--- src/rtl/fp_mult_pipe_pkg.sv ---
`default_nettype none
// ============================================================================
// fp_pkg : shared constants and range helper for the fixed-point datapath
// Rev 1.0
// ============================================================================
package fp_pkg;

   localparam bit RND_TRUNC   = 1'b0;
   localparam bit RND_HALF_UP = 1'b1;
   localparam bit SAT_WRAP    = 1'b0;
   localparam bit SAT_CLAMP   = 1'b1;

   // Largest or smallest two's-complement value representable in 'width' bits.
   function automatic logic signed [63:0] fp_bound(input int width, input bit want_max);
      if (want_max)
         fp_bound = (64'sd1 <<< (width - 1)) - 64'sd1;
      else
         fp_bound = -(64'sd1 <<< (width - 1));
   endfunction

endpackage
`default_nettype wire

--- src/rtl/fp_mult_pipe_if.sv ---
`default_nettype none
// ============================================================================
// fp_mult_pipe_if : operand/result valid-ready streams of the multiplier
// Rev 1.0
// ============================================================================
interface fp_mult_pipe_if #(
   parameter int WI1 = 4,
   parameter int WF1 = 16,
   parameter int WI2 = 4,
   parameter int WF2 = 16,
   parameter int WIO = 4,
   parameter int WFO = 16
);
   logic                        in_valid;
   logic                        in_ready;
   logic signed [WI1+WF1-1:0]   in1;
   logic signed [WI2+WF2-1:0]   in2;
   logic                        out_valid;
   logic                        out_ready;
   logic signed [WIO+WFO-1:0]   out;
   logic                        ovf;

   modport master (
      output in_valid, in1, in2, out_ready,
      input  in_ready, out_valid, out, ovf
   );

   modport slave (
      input  in_valid, in1, in2, out_ready,
      output in_ready, out_valid, out, ovf
   );
endinterface
`default_nettype wire

--- src/rtl/fp_mult_pipe_requant.sv ---
`default_nettype none
// ============================================================================
// fp_requant : combinational shift / round / saturate to a narrower Q format
// Rev 1.0
// ============================================================================
module fp_requant
   import fp_pkg::*;
#(
   parameter int IN_W   = 40,
   parameter int IN_FP  = 32,
   parameter int OUT_WI = 4,
   parameter int OUT_WF = 16,
   parameter bit RND    = RND_HALF_UP,
   parameter bit SAT    = SAT_CLAMP
) (
   input  logic signed [IN_W-1:0]          p,
   output logic signed [OUT_WI+OUT_WF-1:0] q,
   output logic                            ovf
);
   localparam int OUT_W = OUT_WI + OUT_WF;
   localparam int LSH   = (OUT_WF >= IN_FP) ? OUT_WF - IN_FP : 0;
   localparam int RSH   = (OUT_WF <  IN_FP) ? IN_FP - OUT_WF : 0;
   // Wide enough to hold the rounded/shifted value and at least one guard bit above OUT_W.
   localparam int EXT_W = (((IN_W + 1 + LSH) > OUT_W) ? (IN_W + 1 + LSH) : OUT_W) + 1;

   localparam logic [OUT_W-1:0] c_max = OUT_W'(fp_bound(OUT_W, 1'b1));
   localparam logic [OUT_W-1:0] c_min = OUT_W'(fp_bound(OUT_W, 1'b0));

   logic signed [EXT_W-1:0]     w_ext;
   logic [EXT_W-OUT_W:0]        w_top;
   logic                        w_in_range;

   generate
      if (RSH > 0) begin : g_round
         localparam logic [IN_W:0] c_half = (RND == RND_HALF_UP) ? ((IN_W+1)'(1) << (RSH - 1)) : '0;
         logic signed [IN_W:0]    w_sum;
         logic signed [EXT_W-1:0] w_wide;
         assign w_sum  = {p[IN_W-1], p} + c_half;
         assign w_wide = {{(EXT_W-IN_W-1){w_sum[IN_W]}}, w_sum};
         assign w_ext  = w_wide >>> RSH;
      end else begin : g_shift
         assign w_ext = {{(EXT_W-IN_W){p[IN_W-1]}}, p} <<< LSH;
      end
   endgenerate

   // Representable exactly when every bit from the output sign upward agrees.
   assign w_top      = w_ext[EXT_W-1:OUT_W-1];
   assign w_in_range = (&w_top) | ~(|w_top);

   always_comb begin
      ovf = ~w_in_range;
      if (w_in_range || (SAT == SAT_WRAP))
         q = w_ext[OUT_W-1:0];
      else
         q = w_ext[EXT_W-1] ? c_min : c_max;
   end
endmodule
`default_nettype wire

--- src/rtl/fp_mult_pipe.sv ---
`default_nettype none
// ============================================================================
// fp_mult_pipe : 3-stage signed fixed-point multiplier with requantised output
// Rev 1.0
// ============================================================================
module fp_mult_pipe
   import fp_pkg::*;
#(
   parameter int WI1 = 4,
   parameter int WF1 = 16,
   parameter int WI2 = 4,
   parameter int WF2 = 16,
   parameter int WIO = 4,
   parameter int WFO = 16,
   parameter bit RND = RND_HALF_UP,
   parameter bit SAT = SAT_CLAMP
) (
   input  logic          clk,
   input  logic          rst,
   fp_mult_pipe_if.slave bus
);
   localparam int W  = WI1 + WI2 + WF1 + WF2;
   localparam int FP = WF1 + WF2;
   localparam int WO = WIO + WFO;

   logic                      r_v1, r_v2, r_v3;
   logic signed [WI1+WF1-1:0] r_a;
   logic signed [WI2+WF2-1:0] r_b;
   logic signed [W-1:0]       r_p;
   logic signed [WO-1:0]      r_out;
   logic                      r_ovf;
   logic signed [WO-1:0]      w_q;
   logic                      w_ovf;
   logic                      w_adv;

   // One global enable: the whole pipe moves or the whole pipe holds.
   assign w_adv        = !r_v3 || bus.out_ready;
   assign bus.in_ready = w_adv;

   fp_requant #(
      .IN_W   (W),
      .IN_FP  (FP),
      .OUT_WI (WIO),
      .OUT_WF (WFO),
      .RND    (RND),
      .SAT    (SAT)
   ) u_requant (
      .p   (r_p),
      .q   (w_q),
      .ovf (w_ovf)
   );

   always_ff @(posedge clk) begin
      if (rst) begin
         r_v1  <= 1'b0;
         r_v2  <= 1'b0;
         r_v3  <= 1'b0;
         r_a   <= '0;
         r_b   <= '0;
         r_p   <= '0;
         r_out <= '0;
         r_ovf <= 1'b0;
      end else if (w_adv) begin
         r_v1  <= bus.in_valid;
         r_a   <= bus.in1;
         r_b   <= bus.in2;
         r_v2  <= r_v1;
         r_p   <= W'(r_a) * W'(r_b);
         r_v3  <= r_v2;
         r_out <= w_q;
         r_ovf <= w_ovf;
      end
   end

   assign bus.out_valid = r_v3;
   assign bus.out       = r_out;
   assign bus.ovf       = r_ovf;
endmodule
`default_nettype wire

--- src/flat_wrapper.sv ---
// flat-port wrapper written by rule: the top's interface ports become plain ports
module fp_mult_pipe_flat import fp_pkg::*;
#(
   parameter int WI1 = 4,
   parameter int WF1 = 16,
   parameter int WI2 = 4,
   parameter int WF2 = 16,
   parameter int WIO = 4,
   parameter int WFO = 16,
   parameter bit RND = RND_HALF_UP,
   parameter bit SAT = SAT_CLAMP
)
  (clk, rst, bus_in_valid, bus_in1, bus_in2, bus_out_ready, bus_in_ready, bus_out_valid, bus_out, bus_ovf);
  fp_mult_pipe_if #(.WI1(WI1), .WF1(WF1), .WI2(WI2), .WF2(WF2), .WIO(WIO), .WFO(WFO)) bus_i ();
  input  logic clk;
  input  logic rst;
  input wire logic [$bits(bus_i.in_valid)-1:0] bus_in_valid;
  input wire logic [$bits(bus_i.in1)-1:0] bus_in1;
  input wire logic [$bits(bus_i.in2)-1:0] bus_in2;
  input wire logic [$bits(bus_i.out_ready)-1:0] bus_out_ready;
  output wire logic [$bits(bus_i.in_ready)-1:0] bus_in_ready;
  output wire logic [$bits(bus_i.out_valid)-1:0] bus_out_valid;
  output wire logic [$bits(bus_i.out)-1:0] bus_out;
  output wire logic [$bits(bus_i.ovf)-1:0] bus_ovf;
  assign bus_i.in_valid = bus_in_valid;
  assign bus_i.in1 = bus_in1;
  assign bus_i.in2 = bus_in2;
  assign bus_i.out_ready = bus_out_ready;
  assign bus_in_ready = bus_i.in_ready;
  assign bus_out_valid = bus_i.out_valid;
  assign bus_out = bus_i.out;
  assign bus_ovf = bus_i.ovf;
  fp_mult_pipe #(.WI1(WI1), .WF1(WF1), .WI2(WI2), .WF2(WF2), .WIO(WIO), .WFO(WFO), .RND(RND), .SAT(SAT)) u_core (.clk(clk), .rst(rst), .bus(bus_i));
endmodule
--- config.mk ---
export PLATFORM = asap7
export DESIGN_NAME = fp_mult_pipe_flat
export DESIGN_NICKNAME = d
export VERILOG_FILES = /design/src/rtl/fp_mult_pipe_pkg.sv /design/src/rtl/fp_mult_pipe_if.sv /design/src/rtl/fp_mult_pipe_requant.sv /design/src/rtl/fp_mult_pipe.sv /design/src/flat_wrapper.sv
export SDC_FILE = /design/constraint.sdc
export NUM_CORES = 1
export LEC_CHECK = 0
export ABC_AREA = 1
export ABC_CLOCK_PERIOD_IN_PS = 970
export BUFFER_PORTS_ARGS = -buffer_cell BUFx4_ASAP7_75t_R
export CAP_MARGIN = 30
export CORE_ASPECT_RATIO = 1.25
export CORE_MARGIN = 1
export CORE_UTILIZATION = 46
export CORNER = TC
export CTS_CLUSTER_DIAMETER = 50
export DETAILED_ROUTE_END_ITERATION = 8
export GPL_ROUTABILITY_DRIVEN = 0
export MAX_ROUTING_LAYER = M5
export PLACE_DENSITY = 0.65
export REMOVE_ABC_BUFFERS = 1
export SYNTH_ARGS = -nofsm -noshare
export SYNTH_HDL_FRONTEND = slang
export SYNTH_HIERARCHICAL = 1
export SYNTH_MINIMUM_KEEP_SIZE = 0
export SYNTH_SLANG_ARGS = --single-unit
--- constraint.sdc ---
# times in ps, capacitances in fF
create_clock -name clk -period 970 [get_ports clk]
set_input_delay 194 -clock clk [delete_from_list [all_inputs] [get_ports clk]]
set_output_delay 194 -clock clk [all_outputs]
set_load 5 [all_outputs]
# Word level (Yosys, flattened, before mapping)
# Index checks and enable logic that the tools add are counted.
# totals
regBits,104
wordCells,19
# op_classes
add_sub_neg,1
mul,1
mux,2
bitwise,3
reduce_logical,4
# op_table
operator,n
$add A40 B17 Y41 const B,1
$mul A20 B20 Y40,1
$mux W20,2
$reduce_and A6 Y1,1
$reduce_or A6 Y1,1
$not A1 Y1,2
$logic_not A1 Y1,1
$logic_or A1 B1 Y1,1
$or A1 B1 Y1,1

# Depth between registers and ports, before layout
# Gate-level depths: netlist of the first run.
# depth
ltp_word,5
depth_mapped,28

# Hierarchy
# The synthesis of the first run kept the hierarchy.
# by_module_without_submodules
module,n_inst,cells_each,area_each_um2,seq_area_each_um2
fp_mult_pipe,1,2580,275.489,30.326
fp_requant,1,182,20.485,0.000

# Worst setup path before layout of the first run
# No wires, ideal clock.
# synth_path
path_kind,register to register
from,reg u_core.r_b[3]
to,reg u_core.r_p[39]
setup_time_ps,20.6
arrival_time_ps,879.5
path_slack_ps,69.8
path_stages_with_launch,25
n_path_buf,2
period_less_slack_ps,900.2
cell_sequence,DFFHQNx1 BUFx2 NOR2x1 XNOR2x2 NOR2x1 AO21x1 BUFx2 AND3x1 AO21x1 INVx1 AO21x1 FAx1 XOR2x2 FAx1 INVx1 FAx1 XOR2x2 AND2x2 AND2x2 AND2x2 AO221x1 AOI21x1 INVx1 NAND2x1 AOI21x1
# synth_via
elab_chain_len,1
# synth_rtl
element,line_no,rtl
"start, declared",fp_mult_pipe.sv:28,logic signed [WI2+WF2-1:0] r_b;
"start signal, assigned",fp_mult_pipe.sv:66,r_b <= bus.in2;
$mul A20 B20 Y40,fp_mult_pipe.sv:68,r_p <= W'(r_a) * W'(r_b);
"end signal, assigned",fp_mult_pipe.sv:68,
"end, declared",fp_mult_pipe.sv:29,logic signed [W-1:0] r_p;
# Every way passes these cells.
# A chain may end at the register's enable or synchronous reset.

# Worst setup path in the final report of the first run
# layout_path
from,reg u_core.r_b[13]
to,reg u_core.r_p[39]
# Same word-level chain as after synthesis.

==> results_dict.tcl, run 1 <==
set metrics [dict create \
    ctsResizeCount 0 \
    h-tree-depth 3 \
    period_needed_ps 916 \
    switchingPower_uw 894 \
    timing.hold.ws_ps 65.8 \
    portBuffers 66 \
    route.vias.total 18600 \
    cell_area_after_synthesis_um2 286 \
    finalWirelength_um 5750 \
    critPathLaunchType "flip-flop" \
    flow.area_growth_from_synthesis_pct 4.35 \
    via_count_of_the_first_global_routing_pass 19200 \
    setup-violations-final 0 \
    hpwlAfterDp_um 4890 \
    pwr-share-clk_pct 5.5 \
    switching_share_pct 50.0 \
    pin_count_of_the_biggest_net_entering_global_routing 79 \
    grt_setup_unrepaired "false" \
    clock_skew_ps 5.06 \
    ctsLongestPathBuffers 2 \
    final_hold_viol_count 0 \
    clock.fmax_mhz 1090 \
    detailedRoute.firstIterationViolations 421 \
    die_h_um 29.9 \
    max_slew.worst_pin.slew_ps 227 \
    vdd.ir_drop.worst_mv 3.42 \
    placementRows 102 \
    critical-path-slowest-cell "FAx1" \
    average_cell_area_after_synthesis_um2 0.106 \
    layout.cells.most_common "INVx1" \
    run_status "complete, no violations" \
    worstSkewPairLatency_ps 61 \
    start_util_pct 46.7 \
    fraction_of_layout_cells_with_a_size_suffix_above_1_pct 23.8 \
    gr-usage-all-layers_pct 13.3 \
    avgRoutedWirePerCell_um 1.97 \
    io_pins 67 \
    overflow 0 \
    power.leakage_nw 236 \
    layout_worst_path_cycle_share_pct 94.4 \
    grt_first_pass_wirelength_um 9540 \
    cts_hold_buffers 0 \
    cpLargestDelayFamily "adder cells" \
    timing.critical_path.cells "NOR2x1, XOR2x2, AO22x1, FAx1, FAx1, FAx1, INVx1, FAx1, INVx1, FAx1, INVx1, FAx1, XOR2x2, AND2x2, AND2x2, AND2x2, AO221x1, AOI21x1, INVx1, NAND2x1, AOI21x1" \
    criticalPathCategory "reg -> reg" \
    post-cts-setup-buffer-count 0 \
    required_ps 1017 \
    syn-instance-count 2688 \
    setup.worst_path.end_class "flip-flop" \
    placement.cell_area_um2 294 \
    fill_cells 3253 \
    layout_common_cells "INVx1, NOR2x1, FAx1" \
    antenna-diode-count 0 \
    path_max_fanout 6 \
    design.die.area_um2 726 \
    cts.reportedPaths.clkPinSlew_ps 22 \
    core_footprint_um2 613 \
    type_of_the_worst_min_delay_path "reg -> reg" \
    synth.yosys.warnings 34 \
    proportion_of_power_drawn_by_combinational_gates_pct 84.5 \
    max-slew-margin-rel_pct 29.0 \
    die_width_um 24.3 \
    tritoncts.num_buffers 9 \
    drtPass1Iterations 4 \
    cp.buffers_inverters 4 \
    clock_tree_from_tritoncts "done" \
    critPathMaxStageDelay_ps 114 \
    crit_path_frequent_cell "FAx1" \
    maxSlewViolCount 0 \
    drc 0 \
    cellInternalPower_uw 893 \
    postLayoutCellArea_um2 298 \
    antenna_violating_nets_post_route 0 \
    cts.root.buffer_cell "BUFx8" \
    timing.critical_path.arrival_ps 963 \
    power_mw 1.79 \
    drv_cap 0 \
    drt-vias-per-instance 6.38 \
    tritoncts_sinks 89 \
    num-nets-final 3140 \
    power.sequential.fraction_pct 10.0 \
    cellPowerDensity_nw_per_um2 5990 \
]
==> final cells by class <==
type | instances | area [µm²] | area share, %
clock buffer | 10 | 2.01 | 0.675
clock inverter | 6 | 1.60 | 0.538
inverter | 810 | 35.5 | 11.9
multi-input combinational | 1667 | 215 | 71.9
sequential | 89 | 26.0 | 8.70
tap | 204 | 5.95 | 1.99
timing repair buffer | 124 | 12.7 | 4.25
==> registers in the layout, summed over array words and instances (netlist names) <==
register              cells
u_core/r_p               25
u_core/bus.out           20
u_core/r_a               20
u_core/r_b               20
u_core/bus.out_valid      1
u_core/bus.ovf            1
u_core/r_v1               1
u_core/r_v2               1
==> stage by stage <==
step | std cells | setup TNS (ps) | worst slack, ps | utilization [%]
final | 2910 | 0 | 53.9 | 48.7
after global routing | 2910 | 0 | 8.21 | 48.7
after CTS | 2909 | 0 | 47.8 | 48.6
after detailed placement | 2893 | 0 | 48.3 | 48.0
after global placement | 2893 | 0 | 64.4 | 48.0
after floorplan | 2566 | -78.5 | -78.5 | -
==> worst reg2reg max path, stage delays in order (launching register included) <==
cell	delay, ps
DFFHQNx1	79
NOR2x1	24
XOR2x2	39
AO22x1	54
FAx1	115
FAx1	105
FAx1	70
INVx1	21
FAx1	42
INVx1	18
FAx1	40
INVx1	20
FAx1	71
XOR2x2	58
AND2x2	27
AND2x2	21
AND2x2	21
AO221x1	27
AOI21x1	13
INVx1	14
NAND2x1	12
AOI21x1	11
==> final timing paths <==
check	cells past startpoint	start	slack, ps	endpoint
setup / recovery	21	u_core/r_b[13]	54	u_core/r_p[39]
setup reg to reg	21	u_core/r_b[13]	54	u_core/r_p[39]
hold reg to reg	2	u_core/r_p[31]	66	u_core/r_p[31]
hold / removal	2	u_core/r_p[31]	66	u_core/r_p[31]
==> power by group through the flow <==
stage	combinational (mW)	sequential [mW]	clock, mW
after global routing	1.59	0.180	0.103
after CTS	1.52	0.179	0.0994
final	1.51	0.178	0.0981
after global placement	1.50	0.183	0
after detailed placement	1.52	0.183	0
after floorplan	1.34	0.200	0
==> layer usage <==
layer / GRT usage [%] / up-vias / share of wire [%] / wire (µm)
M2: 21.7 / 10800 / 33 / 1920
M4: 2.05 / 70 / 8.3 / 479
M6: - / 0 / 0 / 0
M1: - / 6794 / - / -
M7: - / - / 0 / 0
M5: 1.57 / 0 / 2.2 / 125
M3: 23.6 / 868 / 56 / 3230
(Power assumes the default switching activity.)
==> inputs of run 2 (changes only) <==
--- a/config.mk
+++ b/config.mk
@@ -18,6 +18,7 @@
 export GPL_ROUTABILITY_DRIVEN = 0
 export MAX_ROUTING_LAYER = M5
 export PLACE_DENSITY = 0.65
+export RECOVER_POWER = 50
 export REMOVE_ABC_BUFFERS = 1
 export SYNTH_ARGS = -nofsm -noshare
 export SYNTH_HDL_FRONTEND = slang
==> run 2 against run 1 <==
  * Sequential power is essentially flat
  * Utilization about the same
  * First-iteration DRC count is the same
  * Fmax unchanged
  * Global-route usage stayed put
  * Worst setup slack barely moved
  * Combinational power about the same
  * Non-clock buffer count stayed put
  * Final cell count is the same
  * Critical path depth stayed put
  * Cell area barely moved
  * Total power hardly changed
  * Critical path type unchanged
  * Largest power group unchanged
  * Highest routed layer unchanged
==> results_dict.tcl, run 2 (synthesis gave the netlist of run 1 again) <==
set metrics [dict create \
    reg2regPathDepth 21 \
    max-slew-margin-rel_pct 7.57 \
    type_of_the_worst_min_delay_path "reg -> reg" \
    criticalPathCategory "reg -> reg" \
    clock.fmax_mhz 1090 \
    fill_cells 3253 \
    drc 0 \
    design.die.area_um2 726 \
    grt_setup_unrepaired "false" \
    gr-usage-all-layers_pct 13.3 \
    die_width_um 24.3 \
    path_max_fanout 6 \
    tritoncts.num_buffers 9 \
    antenna-diode-count 0 \
    placementRows 102 \
    grt_first_pass_wirelength_um 9540 \
    cellPowerDensity_nw_per_um2 6000 \
    top_layer "M5" \
    cts_hold_buffers 0 \
    post-cts-setup-buffer-count 0 \
    io_pins 67 \
    period_needed_ps 916 \
    vdd.ir_drop.worst_mv 3.42 \
    fraction_of_layout_cells_with_a_size_suffix_above_1_pct 23.8 \
    run_status "complete, no violations" \
    start_util_pct 46.7 \
    tritoncts_sinks 89 \
    ctsResizeCount 0 \
    power.leakage_nw 236 \
    worstSkewPairLatency_ps 61 \
    overflow 0 \
    final_hold_viol_count 0 \
    detailroute.wirelength.m3_um 3230 \
    pin_count_of_the_biggest_net_entering_global_routing 79 \
    num-nets-final 3140 \
    clock_tree_from_tritoncts "done" \
    hold_path_depth 2 \
    cts.reportedPaths.clkPinSlew_ps 22 \
    h-tree-depth 3 \
    via_count_of_the_first_global_routing_pass 19200 \
    max_slew.worst_pin.slew_ps 296 \
    timing.hold.ws_ps 65.9 \
    post-route-worst-setup-slack_ps 53.9 \
    die_h_um 29.9 \
    wl_m2_um 1920 \
    core_footprint_um2 613 \
    timing.critical_path.arrival_ps 963 \
    placement.setup.worst_slack_ps 48.3 \
    hpwlAfterDp_um 4890 \
    flow.area_growth_from_synthesis_pct 4.34 \
    drt-vias-per-instance 6.38 \
    layout_common_cells "INVx1, NOR2x1, FAx1" \
    portBuffers 66 \
    drv_cap 0 \
    route.vias.total 18600 \
    detailedRoute.firstIterationViolations 421 \
    setup-violations-final 0 \
    largest_reg_flops 25 \
    wl_m4_um 479 \
    avgRoutedWirePerCell_um 1.97 \
    ctsLongestPathBuffers 2 \
    setup.worst_path.end_class "flip-flop" \
    drtPass1Iterations 4 \
    cts.root.buffer_cell "BUFx8" \
    critPathLaunchType "flip-flop" \
    top_register "u_core/r_p" \
    layout.cells.most_common "INVx1" \
    clock_skew_ps 5.06 \
    maxSlewViolCount 0 \
    layout_worst_path_cycle_share_pct 94.4 \
    antenna_violating_nets_post_route 0 \
    required_ps 1017 \
    finalWirelength_um 5750 \
]
[run 2: routing by layer]
layer	track usage (%)	vias up
M1	-	6794
M2	21.7	10800
M3	23.6	868
M4	2.05	70
M5	1.57	0
M6	-	0
M7	-	-
[run 2: power breakdown]
| group | internal (mW) | leakage [nW] | switching [mW] |
|---|---|---|---|
| registers | 0.164 | 20.3 | 0.0144 |
| clock network | 0.0470 | 3.83 | 0.0511 |
| logic | 0.682 | 212 | 0.829 |
| total | 0.893 | 236 | 0.894 |
[run 2: worst paths after layout]
kind | from | endpoint | slack (ps)
worst max-delay path | u_core/r_b[13] | u_core/r_p[39] | 54
worst min-delay path | u_core/r_p[31] | u_core/r_p[31] | 66
worst max register to register | u_core/r_b[13] | u_core/r_p[39] | 54
worst min register to register | u_core/r_p[31] | u_core/r_p[31] | 66
[run 2: final cells by class]
class / instances / area (µm²) / share of cell area (%)
Clock buffer: 10 / 2.01 / 0.675
Clock inverter: 6 / 1.60 / 0.538
Inverter: 810 / 35.5 / 11.9
Multi-Input combinational cell: 1667 / 215 / 71.9
Sequential cell: 89 / 26.0 / 8.70
Tap cell: 204 / 5.95 / 1.99
Timing Repair Buffer: 124 / 12.6 / 4.24
[run 2: stage by stage]
step           instance area (µm²)  total power [mW]  util (%)  instances  setup TNS (ps)
3_3_place_gp                   294              1.69      48.0       2893               0
3_5_place_dp                   294              1.70      48.0       2893               0
2_1_floorplan                  276              1.54         -       2566           -78.5
4_1_cts                        298              1.80      48.6       2909               0
5_1_grt                        298              1.87      48.7       2910               0
6_report                       298              1.79      48.7       2910               0
[run 2: worst max-delay path, cell delays in order (launching register included)]
cell and delay, ps:
DFFHQNx1 79, NOR2x1 24, XOR2x2 39, AO22x1 54, FAx1 114, FAx1 104, FAx1 70, INVx1 21
FAx1 42, INVx1 18, FAx1 40, INVx1 20, FAx1 71, XOR2x2 58, AND2x2 26, AND2x2 21
AND2x2 21, AO221x1 27, AOI21x1 13, INVx1 14, NAND2x1 11, AOI21x1 11
==> inputs of run 3 (changes only) <==
--- a/config.mk
+++ b/config.mk
@@ -11,13 +11,13 @@
 export CAP_MARGIN = 30
 export CORE_ASPECT_RATIO = 1.25
 export CORE_MARGIN = 1
-export CORE_UTILIZATION = 46
+export CORE_UTILIZATION = 40
 export CORNER = TC
 export CTS_CLUSTER_DIAMETER = 50
 export DETAILED_ROUTE_END_ITERATION = 8
 export GPL_ROUTABILITY_DRIVEN = 0
 export MAX_ROUTING_LAYER = M5
-export PLACE_DENSITY = 0.65
+export PLACE_DENSITY = 0.59
 export RECOVER_POWER = 50
 export REMOVE_ABC_BUFFERS = 1
 export SYNTH_ARGS = -nofsm -noshare
==> run 3 against run 2 <==
  * The flow now finishes with violations (max-capacitance violations, max-slew violations)
  * Via count hardly changed
  * Total power up 0.20%
  * Combinational power about the same
  * Flip-flop and latch count stayed put
  * Global-route usage down 1.6 points
  * Non-clock buffer count rose by 2
  * Worst hold slack better by 0.42 ps
  * Sequential power about the same
  * Wire length up 0.35%
==> results_dict.tcl, run 3 (synthesis gave the netlist of run 1 again) <==
set metrics [dict create \
    run_status "complete, but fails checks" \
    failed_checks "max-capacitance violations, max-slew violations" \
    timing.rr.start "u_core/r_a[19]" \
    r2r_end "u_core/r_p[39]" \
    avgRoutedWirePerCell_um 1.97 \
    drtPass1Iterations 4 \
    clock.fmax_mhz 1090 \
    gr-usage-m2_pct 20.4 \
    antenna-diode-count 0 \
    layout_worst_path_cycle_share_pct 94.6 \
    route.vias.total 18600 \
    h-tree-depth 3 \
    maxSlewViolCount 114 \
    pin_count_of_the_biggest_net_entering_global_routing 114 \
    design.die.area_um2 826 \
    fraction_of_layout_cells_with_a_size_suffix_above_1_pct 23.9 \
    layout.cells.most_common "INVx1" \
    finalWirelength_um 5770 \
    clock_tree_from_tritoncts "done" \
    setup.reg_to_reg.worst_slack_ps 53 \
    core_footprint_um2 709 \
    placementRows 110 \
    power.leakage_nw 235 \
    max-slew-margin-rel_pct -70.6 \
    criticalPathCategory "reg -> reg" \
    reg2regPathDepth 22 \
    top_register "u_core/r_p" \
    final_core_util_pct 42.1 \
    type_of_the_worst_min_delay_path "reg -> reg" \
    overflow 0 \
    drv_cap 1 \
    die_width_um 25.9 \
    max_slew.worst_pin.slew_ps 546 \
    critical-path-slowest-cell "FAx1" \
    io_pins 67 \
    required_ps 1016 \
    start_util_pct 40.3 \
    placement.setup.worst_slack_ps 50.1 \
    tritoncts.num_buffers 9 \
    die_h_um 31.9 \
    period_needed_ps 917 \
    cellPowerDensity_nw_per_um2 6000 \
    grt_setup_unrepaired "false" \
    critPathLaunchType "flip-flop" \
    critical_path_origin "u_core/r_a[19]" \
    cp_num_cells 22 \
    ctsLongestPathBuffers 2 \
    cts.reportedPaths.clkPinSlew_ps 21 \
    post-route-worst-setup-slack_ps 52.9 \
    worstSkewPairLatency_ps 62 \
    power_mw 1.79 \
    gr-usage-all-layers_pct 11.7 \
    fill_cells 3608 \
    cts_hold_buffers 0 \
    path_max_fanout 11 \
    num-nets-final 3142 \
    vdd.ir_drop.worst_mv 3.06 \
    setup.worst_path.end "u_core/r_p[39]" \
    hpwlAfterDp_um 5050 \
    setup.worst_path.end_class "flip-flop" \
    cp.buffers_inverters 5 \
    cts.root.buffer_cell "BUFx8" \
    ctsResizeCount 0 \
    clock_skew_ps 5.57 \
    final_hold_viol_count 0 \
    portBuffers 66 \
    timing.critical_path.cells "BUFx3, NOR2x1, XOR2x2, AO22x1, FAx1, FAx1, FAx1, INVx1, FAx1, INVx1, FAx1, INVx1, FAx1, XOR2x2, AND2x2, AND2x2, AND2x2, AO221x1, AOI21x1, INVx1, NAND2x1, AOI21x1" \
    grt_first_pass_wirelength_um 9590 \
    m4_usage_pct 1.87 \
    drt-vias-per-instance 6.34 \
    setup-violations-final 0 \
    detailedRoute.firstIterationViolations 307 \
    critPathMaxStageDelay_ps 106 \
    crit_path_frequent_cell "FAx1" \
    drc 0 \
    worst_hold_startpoint "u_core/r_p[33]" \
    grt_use_m3_pct 19.9 \
    flow.area_growth_from_synthesis_pct 4.41 \
    top_usage_layer "M2" \
    tritoncts_sinks 89 \
    post-cts-setup-buffer-count 0 \
    layout_common_cells "INVx1, NOR2x1, FAx1" \
    antenna_violating_nets_post_route 0 \
    cpLargestDelayFamily "adder cells" \
    timing.critical_path.arrival_ps 963 \
    largest_reg_flops 25 \
    timing.hold.ws_ps 66.3 \
    via_count_of_the_first_global_routing_pass 18800 \
]
## run 3: routing by layer
metal  up-vias  routed length, µm  part of all wire (%)
M1        6805                  -                     -
M2       10800               2110                    37
M3         851               3120                    54
M4          63                458                   7.9
M5           0                 80                   1.4
M6           0                  0                     0
M7           -                  0                     0
## run 3: worst min path at each step
stage          slack, ps  depth (start not counted)              to
6_report              66                          2  u_core/r_p[33]
3_5_place_dp          66                          2  u_core/r_p[30]
5_1_grt               69                          2  u_core/r_p[35]
2_1_floorplan         64                          2  u_core/r_p[26]
4_1_cts               67                          2  u_core/r_p[30]
3_3_place_gp          66                          2  u_core/r_p[35]
## run 3: power breakdown
part	internal, mW	leakage [nW]	total [mW]	switching [mW]
Sequential	0.164	20.3	0.179	0.0147
Clock	0.0566	4.45	0.107	0.0505
Combinational	0.682	211	1.51	0.824
## run 3: through the flow
step | setup TNS, ps | instance area [µm²] | std cells
global placement | 0 | 295 | 2912
global route | 0 | 298 | 2928
floorplan | -78.5 | 276 | 2566
detailed placement | 0 | 295 | 2912
CTS | 0 | 299 | 2928
finish | 0 | 298 | 2928
## run 3: worst min-delay path, stage by stage, from the launching register on
cell      delay, ps
DFFHQNx1         52
AO21x1           21
AOI21x1           8
## run 3: cell type report
| class | instances | area [µm²] | area share, % |
|---|---|---|---|
| clock inverters | 5 | 1.41 | 0.474 |
| inverters | 810 | 35.5 | 11.9 |
| multi-input cells | 1667 | 215 | 71.9 |
| clock buffers | 11 | 2.45 | 0.821 |
| repair buffers | 126 | 12.1 | 4.07 |
| flip-flops and latches | 89 | 26.0 | 8.70 |
| well taps | 220 | 6.42 | 2.15 |
